==> src/rtl/cvmcu_dbg_req_ctrl.sv <==
// Debug halt/resume request controller for a CV32-class core, plus a debug-aware system timer.
// Sequences debug_req_o against the core's stoptimer_o handshake and times out stalled requests.
module cvmcu_dbg_req_ctrl #(
  parameter int unsigned TIMER_W     = 32,
  parameter int unsigned REQ_TIMEOUT = 255
) (
  input  logic               clk_i,
  input  logic               rst_ni,
  input  logic               halt_req_i,
  input  logic               resume_req_i,
  output logic               debug_req_o,
  input  logic               stoptimer_i,
  output logic               halted_o,
  output logic               timeout_o,
  input  logic               timer_en_i,
  input  logic               timer_clr_i,
  output logic [TIMER_W-1:0] timer_o
);

  localparam logic [1:0] StIdle   = 2'd0;
  localparam logic [1:0] StReq    = 2'd1;
  localparam logic [1:0] StHalted = 2'd2;
  localparam logic [1:0] StResume = 2'd3;

  localparam logic [7:0] CntLast = 8'(REQ_TIMEOUT - 1);
  localparam logic [7:0] CntMax  = 8'hFF;

  logic [1:0]         state_q, state_d;
  logic [7:0]         cnt_q, cnt_d;
  logic               halt_q;
  logic               halt_event;
  logic               debug_req_q;
  logic               halted_q;
  logic               timeout_q, timeout_d;
  logic [TIMER_W-1:0] timer_q, timer_d;

  // halt_q is updated in every state, so edges seen outside IDLE are dropped, not queued.
  assign halt_event = halt_req_i & ~halt_q;

  always_comb begin
    state_d   = state_q;
    timeout_d = 1'b0;
    case (state_q)
      StIdle: begin
        if (stoptimer_i) begin
          state_d = StHalted;
        end else if (halt_event) begin
          state_d = StReq;
        end
      end
      StReq: begin
        if (stoptimer_i) begin
          state_d = StHalted;
        end else if (cnt_q == CntLast) begin
          state_d   = StIdle;
          timeout_d = 1'b1;
        end
      end
      StHalted: begin
        // Core leaving debug on its own wins over a pending resume request.
        if (!stoptimer_i) begin
          state_d = StIdle;
        end else if (resume_req_i) begin
          state_d = StResume;
        end
      end
      StResume: begin
        if (!stoptimer_i) begin
          state_d = StIdle;
        end else if (cnt_q == CntLast) begin
          state_d   = StHalted;
          timeout_d = 1'b1;
        end
      end
      default: begin
        state_d = StIdle;
      end
    endcase
  end

  always_comb begin
    cnt_d = '0;
    if ((state_d == state_q) && ((state_q == StReq) || (state_q == StResume))) begin
      cnt_d = (cnt_q == CntMax) ? cnt_q : cnt_q + 8'd1;
    end
  end

  // Uses raw stoptimer_i so the timer also freezes on debug entry we did not request.
  always_comb begin
    timer_d = timer_q;
    if (timer_clr_i) begin
      timer_d = '0;
    end else if (timer_en_i && !stoptimer_i) begin
      timer_d = timer_q + TIMER_W'(1);
    end
  end

  always_ff @(posedge clk_i or negedge rst_ni) begin
    if (!rst_ni) begin
      state_q     <= StIdle;
      cnt_q       <= '0;
      halt_q      <= 1'b0;
      debug_req_q <= 1'b0;
      halted_q    <= 1'b0;
      timeout_q   <= 1'b0;
      timer_q     <= '0;
    end else begin
      state_q     <= state_d;
      cnt_q       <= cnt_d;
      halt_q      <= halt_req_i;
      debug_req_q <= (state_q == StReq);
      halted_q    <= (state_q == StHalted) || (state_q == StResume);
      timeout_q   <= timeout_d;
      timer_q     <= timer_d;
    end
  end

  assign debug_req_o = debug_req_q;
  assign halted_o    = halted_q;
  assign timeout_o   = timeout_q;
  assign timer_o     = timer_q;

endmodule

==> config.mk <==
export PLATFORM = asap7
export DESIGN_NAME = cvmcu_dbg_req_ctrl
export DESIGN_NICKNAME = d
export VERILOG_FILES = /design/src/rtl/cvmcu_dbg_req_ctrl.sv
export SDC_FILE = /design/constraint.sdc
export NUM_CORES = 1
export LEC_CHECK = 0
export BUFFER_PORTS_ARGS = -buffer_cell BUFx2_ASAP7_75t_R
export CAP_MARGIN = 20
export CORE_MARGIN = 1
export CORE_UTILIZATION = 40
export CORNER = WC
export CTS_CLUSTER_DIAMETER = 40
export DETAILED_ROUTE_END_ITERATION = 12
export MAX_ROUTING_LAYER = M5
export SETUP_SLACK_MARGIN = 50.0
export SYNTH_ARGS = -nofsm -noshare
export SYNTH_HDL_FRONTEND = slang
export SYNTH_SLANG_ARGS = --single-unit
==> constraint.sdc <==
# times in ps, capacitances in fF
create_clock -name clk_i -period 590 [get_ports clk_i]
set_input_delay 88.5 -clock clk_i [delete_from_list [all_inputs] [get_ports clk_i]]
set_output_delay 88.5 -clock clk_i [all_outputs]
set_load 5 [all_outputs]
* Word level (Yosys, flattened, before mapping)
Index checks and enable logic that the tools add are counted.
Storage, ports and cells: register bits after elaboration 46, output and inout bits 35, logic and storage cells 42
Cells by class: $add $sub $neg 2, eq/ne operators 7, multiplexer cells 17, bitwise gates (word level) 2, reduce and logical (&&, ||, !) cells 7
Operator list (count):
- $mux 32 | 2
- $add 32x1->32 const B | 1
- $eq 8x8->1 const B | 2
- $mux 2 | 8
- $mux 8 | 2
- $add 8x1->8 const B | 1
- $pmux 2 s4 | 1
- $eq 2x2->1 const B | 2
- $mux 1 | 3
- $eq 2x1->1 const B | 1
- $eq 2x2->1 | 1
- $logic_and 1x1->1 | 2
- $logic_not 2->1 | 1
- $logic_or 1x1->1 | 2
- $ne 2x2->1 const B | 1
- $pmux 1 s2 | 1
- $reduce_bool 2->1 | 1
- $and 1x1->1 | 1
- $logic_not 1->1 | 1
- $not 1->1 | 1

* Longest topological paths before layout
Gate-level depths: netlist (run 1).
word-level depth 8, mapped depth 8, mapped depth without buffers 5

* Worst setup path after synthesis (run 1)
No wires, ideal clock.
kind reg-to-reg, start point reg timer_q[9] (netlist: timer_o[9]), end point reg timer_q[30] (netlist: timer_o[30]), arrival time 422.8 ps, required time 557.6 ps, setup slack 134.7 ps, cell stages (with the launch flop) 8, clock period less this slack 455.3 ps, cells stage by stage DFFASRHQNx1 -> OR4x1 -> OR3x1 -> OR5x1 -> BUFx6f -> OAI21x1 -> OA211x2 -> BUFx6f
Between the ends: word-level cells in the longest chain between the ends 3
Ends and longest elaborated chain:
- from (decl) | RTL line 35 | logic [TIMER_W-1:0] timer_q, timer_d;
- from (signal assigned) | RTL line 114 | timer_q <= timer_d;
- $add 32x1->32 | RTL line 94 | timer_d = timer_q + TIMER_W'(1);
- $mux 32 | RTL line 93 | end else if (timer_en_i && !stoptimer_i) begin
- $mux 32 | RTL line 91 | if (timer_clr_i) begin
No other way between the ends. The select of a mux whose other input is x is not followed. A chain may end at the register's enable or synchronous reset.

* Final worst setup path (run 1)
start point reg timer_q[9] (netlist: timer_o[9]), end point reg timer_q[28] (netlist: timer_o[28])
Same word-level chain as after synthesis.

==> metrics.txt, run 1 <==
worst endpoint data arrival time 536 ps; clock latency at the later pin of the worst-skew pair 83 ps; post-route minimum period 480 ps; # rows 35; initial cell density of the core 41.3%; final number of hold-violating endpoints 0; TNS Setup 0 ps; warnings from Yosys 1; max-slew violation count 0; number of CTS-inserted buffers 5; WL per Instance 1.68 um; final setup violation count 0; clk sinks 46; cell leakage power 477 nW; post-CTS setup buffer count 0; library cell contributing the largest single delay on the critical path DFFASRHQNx1_ASAP7_75t_R; die height 11.7 um; die outline area 136 um2; Top Ports 42; first-pass GRT wire length 1150 um; drt first-iter violations 102; pin count of the biggest net entering global routing 36; cell area power density 2080 nW/um2; top post-synthesis cells by area DFFASRHQNx1_ASAP7_75t_R, OR3x1_ASAP7_75t_R, OR4x1_ASAP7_75t_R, INVx1_ASAP7_75t_R, XNOR2x2_ASAP7_75t_R; Synth top area share 46.5%; kind of critical path reg -> reg; min-delay worst type in -> reg; most frequent cells after synthesis DFFASRHQNx1_ASAP7_75t_R, INVx1_ASAP7_75t_R, OR3x1_ASAP7_75t_R, OR4x1_ASAP7_75t_R, AND2x2_ASAP7_75t_R; Post-Synthesis Cell Area 37.5 um2; Fmax achieved 2080 MHz; final WL 702 um; critical path's top delay family simple AND/OR/NAND/NOR gates; synth-to-layout area growth 18.2%; number of detailed-routing iterations run before antenna repair 3; endpoint type of the worst setup path flop; async set-or-reset flop fraction in the synthesized netlist 100%; # DRC 0; final HPWL from detailed placement 528 um; number of levels in the clock H-tree 2; clock input transition at the sequential cells of the worst setup and hold paths 62 ps; final weighted congestion in routability-driven placement 0.547; maximum clock skew at final layout 10.3 ps; largest area contributor in the synthesized netlist DFFASRHQNx1_ASAP7_75t_R; run status completed; Overall Power 0.0920 mW; library cell appearing most often on the critical path OR5x1_ASAP7_75t_R; CP Buf/Inv Count 0; most used flip-flop cell after synthesis DFFASRHQNx1_ASAP7_75t_R; max-slew headroom at the worst pin 25.1%; per-cell via count in the routed design 6.21; antenna diode count 0; period utilization 81.3%; highest ir drop seen on vdd 0.880 mV; synthesized netlist cell count 263; largest fanout of any net on the critical path 5; vias in the first global route 2,445; Via Count 2,590; Port Buf Inserts 41; slew at the pin closest to its max-slew limit 240 ps; total of flip-flops plus latches after synthesis 46; Max Root-Sink Buffers 2; Seq/Total Area, Yosys 46.5%; number of distinct library cell variants in the gate-level netlist after synthesis 27; critical-path cell list OR4x1 -> OR5x1 -> OR5x1 -> OAI21x1 -> AND3x2; delay of the slowest cell on the worst path 129 ps; number of maximum-capacitance violations 0; Die Wd 11.7 um; Worst setup SP type flop; post-detailed-route count of antenna-violating nets 0; clock root cell BUFx2_ASAP7_75t_R; WP data required 646 ps; global route total overflow 0; Core Box Area 90.8 um2; synthesized area per cell 0.143 um2; Total Routing Usage GR 8.47%; CTS tree built; setup repair after global routing missed its margin false; number of nets at the end of the flow 353; cell with the most instances after synthesis DFFASRHQNx1_ASAP7_75t_R; layout filler cell count 532; share of layout cells above drive strength 1 30.5%
==> logic make-up (layout without fill, tap and decap cells) <==
logic type | after synthesis | count (layout) | share of synthesized area [%]
simple gates | 118 | 118 | 30.2
buf+inv | 57 | 96 | 8.40
flops | 46 | 46 | 46.5
compound gates | 23 | 23 | 6.88
xor+xnor | 18 | 18 | 7.90
other cells | 1 | 46 | 0.117
==> stage by stage <==
stage          cell area [um2]  cells  setup slack [ps]  util [%]  hold WS (ps)
6_report                  44.3    417               110      48.8          7.71
5_1_grt                   44.3    417              99.1      48.8          1.25
4_1_cts                   44.3    417               110      48.8          4.64
3_5_place_dp              43.4    408               123      47.8          95.8
3_3_place_gp              43.4    408               126      47.8          95.4
2_1_floorplan             39.5    308               135         -          60.3
==> worst register-to-register path, delay by kind of cell, from the launching register on <==
kind	cells	stage delay, ps
DFF	1	129
and+or+nand+nor	4	301
AOI/OAI and AO/OA	1	25
==> registers in the layout, summed over array words and instances, names as in the netlist <==
| name | cells |
|---|---|
| timer_o | 32 |
| halt_q | 1 |
| debug_req_o | 1 |
| state_q | 2 |
| halted_o | 1 |
| timeout_o | 1 |
| cnt_q | 8 |
==> layout make-up <==
class                   instances  area (um2)  share of cell area [%]
well taps                      70        2.04                    4.61
tie cells                      46        2.01                    4.54
flip-flops and latches         46        17.4                    39.4
clock buffers                   8       0.816                    1.84
repair buffers                 44        3.21                    7.24
multi-input cells             159        16.9                    38.1
inverters                      44        1.92                    4.34
==> repair_timing <==
| action | CTS | global route |
|---|---|---|
| hold buffers | 1 | 0 |
| hold endpoints to repair | 1 | 0 |
| resized for setup | 0 | 0 |
==> report_power, final <==
part	switching [mW]	leakage (nW)	internal (mW)
clock network	0.0216	13.2	0.0181
registers	0.000804	85.4	0.0415
logic	0.00666	378	0.00280
==> worst paths after layout <==
kind	start	to	slack, ps	cells after the start
setup reg to reg	timer_o[9]	timer_o[28]	110	5
hold / removal	timer_clr_i	timer_o[4]	8	2
hold reg to reg	timer_o[29]	timer_o[29]	94	1
setup / recovery	timer_o[9]	timer_o[28]	110	5
max in group asynchronous	rst_ni	debug_req_o	400	2
min in group asynchronous	rst_ni	timer_o[23]	44	1
==> layer usage <==
| layer | GRT usage [%] | vias up | wire length [um] |
|---|---|---|---|
| M6 | - | 0 | 0 |
| M7 | - | - | 0 |
| M2 | 15.9 | 1417 | 293 |
| M5 | 1.68 | 0 | 18 |
| M4 | 1.68 | 24 | 59 |
| M3 | 12.5 | 162 | 330 |
| M1 | - | 987 | - |
==> cell usage in the layout, fill, tap and decap left out, drive strengths merged <==
master	n
OR4	21
NAND2	9
OA21	5
INV	44
XOR2	1
AND2	18
TIEHI	46
OAI21	11
OR2	9
OR3	28
XNOR2	17
NOR2	3
OR5	9
OA211	5
AND3	18
AOI21	1
BUF	52
DFFASRHQN	46
NOR3	3
AO21	1
Power figures use the tool's default switching activity.
==> inputs of run 2 (changes only) <==
==> constraint.sdc (replaced) <==
# times in ps, capacitances in fF
create_clock -name clk_i -period 450 [get_ports clk_i]
set_input_delay 67.5 -clock clk_i [delete_from_list [all_inputs] [get_ports clk_i]]
set_output_delay 67.5 -clock clk_i [all_outputs]
set_load 5 [all_outputs]
==> run 2 against run 1 <==
Compared with the run above:
- first-iteration DRC count decreased by 42%
- sequential share of layout area decreased by 4.0 points
- flip-flop and latch count unchanged
- combinational power increased by 43%
- worst hold slack got worse by 3.6 ps
- critical path type unchanged
- via count increased by 10%
==> metrics.txt, run 2 (synthesized netlist as in run 1, its figures left out) <==
run status completed (unchanged); max-slew headroom at the worst pin 46.1% (was 25.1%); highest ir drop seen on vdd 1.04 mV (was 0.880 mV); Placement Setup Slack 3.45 ps (was 123 ps); period utilization 97.7% (was 81.3%); final number of hold-violating endpoints 0 (unchanged); commonest cells after routing, fill and taps aside BUFx2_ASAP7_75t_R, DFFASRHQNx1_ASAP7_75t_R, TIEHIx1_ASAP7_75t_R (unchanged); initial cell density of the core 41.3% (unchanged); cell area power density 2530 nW/um2 (was 2080 nW/um2); die height 11.7 um (unchanged); global route total overflow 0 (unchanged); M4 track demand over resource in global routing 1.48% (was 1.68%); kind of critical path reg -> reg (unchanged); total placed cells including tap cells 436 (was 408); setup repair after global routing missed its margin true (was false); worst r2r dst timer_o[31] (was timer_o[28]); die outline area 136 um2 (unchanged); first-pass GRT wire length 1240 um (was 1150 um); WP data required 508 ps (was 646 ps); worst endpoint data arrival time 498 ps (was 536 ps); Port Buf Inserts 41 (unchanged); number of nets at the end of the flow 412 (was 353); Die Wd 11.7 um (unchanged); CTS tree built (unchanged); layer with the highest usage after global routing M2 (unchanged); # DRC 0 (unchanged); number of CTS-inserted buffers 5 (unchanged); antenna diode count 0 (unchanged); max-slew violation count 0 (unchanged); maximum clock skew at final layout 10.1 ps (was 10.3 ps); clock latency at the later pin of the worst-skew pair 86 ps (was 83 ps); min-delay worst type in -> reg (unchanged); area of all sequential standard cells 17.4 um2 (unchanged); Fmax achieved 2280 MHz (was 2080 MHz); R2R setup slack 11 ps (was 110 ps); number of detailed-routing iterations run before antenna repair 4 (was 3); worst setup path startpoint timer_o[14] (was timer_o[9]); slew at the pin closest to its max-slew limit 172 ps (was 240 ps); flip-flop count of the largest register after layout 32 (unchanged); most common library cell in the layout ignoring fill and taps BUFx2_ASAP7_75t_R (unchanged); M2 usage 17.2% (was 15.9%); final HPWL from detailed placement 567 um (was 528 um); post-route minimum period 439 ps (was 480 ps); largest fanout of any net on the critical path 6 (was 5); Total Routing Usage GR 9.25% (was 8.47%); final weighted congestion in routability-driven placement 0.548 (was 0.547); Max Root-Sink Buffers 2 (unchanged); clk sinks 46 (unchanged); clock root cell BUFx2_ASAP7_75t_R (unchanged); final setup violation count 0 (unchanged); share of layout cells above drive strength 1 41.9% (was 30.5%); post-route insts no fill 476 (was 417); final WL 771 um (was 702 um); clock input transition at the sequential cells of the worst setup and hold paths 68 ps (was 62 ps); synth-to-layout area growth 31.7% (was 18.2%); endpoint type of the worst setup path flop (unchanged); r2r startpoint timer_o[14] (was timer_o[9]); number of levels in the clock H-tree 2 (unchanged); WL per Instance 1.62 um (was 1.68 um); post-detailed-route count of antenna-violating nets 0 (unchanged); M3 usage 13.7% (was 12.5%); area occupied by multi-input gates 17.0 um2 (was 16.9 um2); worst r2r path cells 5 (unchanged); # rows 35 (unchanged); Top Ports 42 (unchanged); drt first-iter violations 59 (was 102); worst setup slack after layout 10.5 ps (was 110 ps); number of maximum-capacitance violations 0 (unchanged); per-cell via count in the routed design 6.00 (was 6.21); vias in the first global route 2,691 (was 2,445); layout filler cell count 515 (was 532); Worst setup SP type flop (unchanged); fin util 54.3% (was 48.8%); Via Count 2,858 (was 2,590); pin count of the biggest net entering global routing 32 (was 36); Worst setup endpoint timer_o[31] (was timer_o[28]); Core Box Area 90.8 um2 (unchanged); cell leakage power 601 nW (was 477 nW)
-- run 2: metrics by stage --
stage,power (mW),area (um2),hold WS (ps),TNS [ps]
floorplan,0.0659,39.5,39.3,-4.65
global route,0.129,49.4,0.623,0
finish,0.125,49.4,4.10,0
global placement,0.0705,45.5,76.6,0
CTS,0.125,48.1,6.39,0
detailed placement,0.0705,45.5,77.1,0
-- run 2: how the worst min path moves through the flow --
stage / to / from / slack [ps] / cells past startpoint
global route: timer_o[4] / timer_clr_i / 0.6 / 3
detailed placement: halt_q / halt_req_i / 77 / 1
global placement: halt_q / halt_req_i / 77 / 1
floorplan: cnt_q[0] / rst_ni / 39 / 0
CTS: timer_o[4] / timer_clr_i / 6 / 3
finish: timer_o[4] / timer_clr_i / 4 / 3
-- run 2: timing repair --
item                                    CTS  global route
setup buffers                            17            10
hold buffers                              5             0
gates resized for setup                   8            21
endpoints found under the setup margin   22            30
hold endpoints to repair                 23             0
pin swaps                                22            19
-- run 2: area by class of cell --
cell class | count | area share (%)
multi-input combinational | 159 | 34.5
tie | 46 | 4.08
inverter | 44 | 3.99
timing repair buffer | 103 | 16.3
clock buffer | 7 | 1.57
sequential | 46 | 35.3
tap | 70 | 4.13
clock inverter | 1 | 0.148
-- run 2: critical path: stages (launching register included) --
cell                     delay [ps]
DFFASRHQNx1_ASAP7_75t_R         127
OR4x1_ASAP7_75t_R                70
OR2x2_ASAP7_75t_R                40
OR5x2_ASAP7_75t_R               105
OAI21x1_ASAP7_75t_R              26
AND3x2_ASAP7_75t_R               43
-- run 2: where the power goes --
| part | total, mW | switching (mW) | internal, mW |
|---|---|---|---|
| Sequential | 0.0553 | 0.000808 | 0.0544 |
| Combinational | 0.0141 | 0.00927 | 0.00436 |
| Clock | 0.0555 | 0.0311 | 0.0244 |
-- run 2: per-layer routing --
layer  wire length, um  share of wire [%]  up-vias
M2                 316                 41     1569
M7                   0                  0        -
M3                 370                 48      157
M1                   -                  -     1108
M6                   0                  0        0
M4                  63                8.2       24
M5                  21                2.7        0
==> inputs of run 3 (changes only) <==
--- a/config.mk
+++ b/config.mk
@@ -13,6 +13,7 @@
 export CTS_CLUSTER_DIAMETER = 40
 export DETAILED_ROUTE_END_ITERATION = 12
 export MAX_ROUTING_LAYER = M5
+export RECOVER_POWER = 25
 export SETUP_SLACK_MARGIN = 50.0
 export SYNTH_ARGS = -nofsm -noshare
 export SYNTH_HDL_FRONTEND = slang
==> constraint.sdc (replaced) <==
# times in ps, capacitances in fF
create_clock -name clk_i -period 450 [get_ports clk_i]
set_input_delay 67.5 -clock clk_i [delete_from_list [all_inputs] [get_ports clk_i]]
set_output_delay 67.5 -clock clk_i [all_outputs]
set_load 1 [all_outputs]
==> run 3 against run 2 <==
Compared with the run above:
- global-route usage about the same
- final cell count shrank 0.84%
- clock skew decreased by 0.89 ps
- sequential power about the same
- wire length decreased by 1.3%
- sequential share of layout area is 0.57 points higher
- worst hold slack improved by 6.0 ps
- critical path type unchanged
==> metrics.txt, run 3 (synthesized netlist as in run 1, its figures left out) <==
run status completed (unchanged); setup repair after global routing missed its margin true (unchanged); global route total overflow 0 (unchanged); number of maximum-capacitance violations 0 (unchanged); # DRC 0 (unchanged); WL per Instance 1.61 um (was 1.62 um); final number of hold-violating endpoints 0 (unchanged); max-slew headroom at the worst pin 46.3% (was 46.1%); endpoint type of the worst setup path flop (unchanged); design area 48.6 um2 (was 49.4 um2); clock input transition at the sequential cells of the worst setup and hold paths 61 ps (was 68 ps); Sw Share 31.9% (was 33.0%); Worst Hold Slack 10.1 ps (was 4.10 ps); Max Root-Sink Buffers 2 (unchanged); clock root cell BUFx2_ASAP7_75t_R (unchanged); die outline area 136 um2 (unchanged); Hold Crit Start timer_clr_i (unchanged); share of power burned in combinational logic 10.9% (was 11.3%); critical-path cell list OR4x1 -> OR5x1 -> BUFx3 -> OR3x1 -> XNOR2x2 -> AND2x2 (was OR4x1 -> OR2x2 -> OR5x2 -> OAI21x1 -> AND3x2); number of cells on the worst hold path 3 (unchanged); Fmax achieved 2290 MHz (was 2280 MHz); Die Wd 11.7 um (unchanged); Top Ports 42 (unchanged); net switching power of the design 0.0389 mW (was 0.0412 mW); cell area power density 2510 nW/um2 (was 2530 nW/um2); max-slew violation count 0 (unchanged); die height 11.7 um (unchanged); min-delay worst type in -> reg (unchanged); clock latency at the later pin of the worst-skew pair 84 ps (was 86 ps); worst r2r dst timer_o[16] (was timer_o[31]); commonest cells after routing, fill and taps aside BUFx2_ASAP7_75t_R, DFFASRHQNx1_ASAP7_75t_R, TIEHIx1_ASAP7_75t_R (unchanged); Port Buf Inserts 41 (unchanged); per-cell via count in the routed design 5.98 (was 6.00); final setup violation count 0 (unchanged); Core Box Area 90.8 um2 (unchanged); cell leakage power 570 nW (was 601 nW); proportion of power drawn by flip-flops and latches 45.3% (was 44.2%); number of nets at the end of the flow 408 (was 412); post-detailed-route count of antenna-violating nets 0 (unchanged); period utilization 97.1% (was 97.7%); r2r startpoint timer_o[8] (was timer_o[14]); final weighted congestion in routability-driven placement 0.556 (was 0.548); synth-to-layout area growth 29.6% (was 31.7%); final HPWL from detailed placement 570 um (was 567 um); drt first-iter violations 47 (was 59); number of levels in the clock H-tree 2 (unchanged); worst hold path endpoint timer_o[4] (unchanged); R2R setup slack 13 ps (was 11 ps); Total Routing Usage GR 9.22% (was 9.25%); # rows 35 (unchanged); pin count of the biggest net entering global routing 32 (unchanged); CTS tree built (unchanged); clk sinks 46 (unchanged); largest fanout of any net on the critical path 3 (was 6); maximum clock skew at final layout 9.25 ps (was 10.1 ps); worst r2r path cells 6 (was 5); post-route minimum period 437 ps (was 439 ps); WP data required 510 ps (was 508 ps); highest ir drop seen on vdd 0.882 mV (was 1.04 mV); part of the power in the clock network 43.8% (was 44.5%); instance area at placement 45.6 um2 (was 45.5 um2); library cell contributing the largest single delay on the critical path DFFASRHQNx1_ASAP7_75t_R (unchanged); Via Count 2,824 (was 2,858); first-pass GRT wire length 1240 um (about the same); antenna diode count 0 (unchanged); number of CTS-inserted buffers 5 (unchanged); Overall Power 0.122 mW (was 0.125 mW); number of detailed-routing iterations run before antenna repair 3 (was 4); slew at the pin closest to its max-slew limit 172 ps (about the same); internal portion of total power 0.0824 mW (was 0.0831 mW); Worst setup SP type flop (unchanged); delay of the slowest cell on the worst path 113 ps (was 127 ps); share of layout cells above drive strength 1 40.5% (was 41.9%); kind of critical path reg -> reg (unchanged); final WL 761 um (was 771 um); initial cell density of the core 41.3% (unchanged); flip-flop count of the largest register after layout 32 (unchanged); most common library cell in the layout ignoring fill and taps BUFx2_ASAP7_75t_R (unchanged); vias in the first global route 2,644 (was 2,691); worst endpoint data arrival time 496 ps (was 498 ps)
-- run 3: worst max-delay path, delay by kind of cell, from the launching register on --
family                 cells  cell delay (ps)
AND/OR/NAND/NOR            4              220
XOR/XNOR                   1               46
flip-flops                 1              113
buffers and inverters      1               35
-- run 3: per-layer routing --
| layer | share of wire [%] | vias up | track usage [%] | wire length [um] |
|---|---|---|---|---|
| M6 | 0 | 0 | - | 0 |
| M1 | - | 1098 | - | - |
| M2 | 40 | 1566 | 16.8 | 304 |
| M5 | 2.4 | 0 | 1.56 | 18 |
| M7 | 0 | - | - | 0 |
| M3 | 50 | 136 | 14.0 | 380 |
| M4 | 7.6 | 24 | 2.10 | 58 |
-- run 3: worst max path at each step --
stage	end	slack [ps]	startpoint	cells after the start
after floorplan	timer_o[30]	-5	timer_o[9]	7
after global placement	timer_o[16]	8	timer_o[9]	6
after detailed placement	timer_o[28]	0.5	timer_o[9]	5
after CTS	timer_o[16]	13	timer_o[8]	6
after global routing	timer_o[16]	5	timer_o[8]	6
final	timer_o[16]	13	timer_o[8]	6
-- run 3: layout make-up --
type	instances	area, um2
clock buffer	8	0.816
fill	523	42.3
inverter	44	1.92
multi-input combinational	159	16.9
sequential	46	17.4
tap	70	2.04
tie	46	2.01
timing repair buffer	99	7.41
-- run 3: repair_timing --
item,CTS,global route
resized for setup,6,5
setup buffers,14,8
endpoints found under the hold margin,3,9
setup endpoints to repair,22,27
hold buffers,4,1
pin swaps,17,17
-- run 3: per-stage QoR --
step | utilization (%) | setup TNS [ps] | cells | setup slack [ps]
2_1_floorplan | - | -4.65 | 308 | -4.65
3_3_place_gp | 50.2 | 0 | 437 | 7.74
3_5_place_dp | 50.2 | 0 | 437 | 0.532
4_1_cts | 52.7 | 0 | 463 | 12.5
5_1_grt | 53.5 | 0 | 472 | 4.79
6_report | 53.5 | 0 | 472 | 13.3
-- run 3: power groups by stage --
stage	sequential (mW)	combinational, mW	clock [mW]
after CTS	0.0552	0.0133	0.0538
after global placement	0.0571	0.0127	0
final	0.0552	0.0133	0.0534
after global routing	0.0553	0.0142	0.0575
after detailed placement	0.0571	0.0127	0
after floorplan	0.0572	0.00787	0
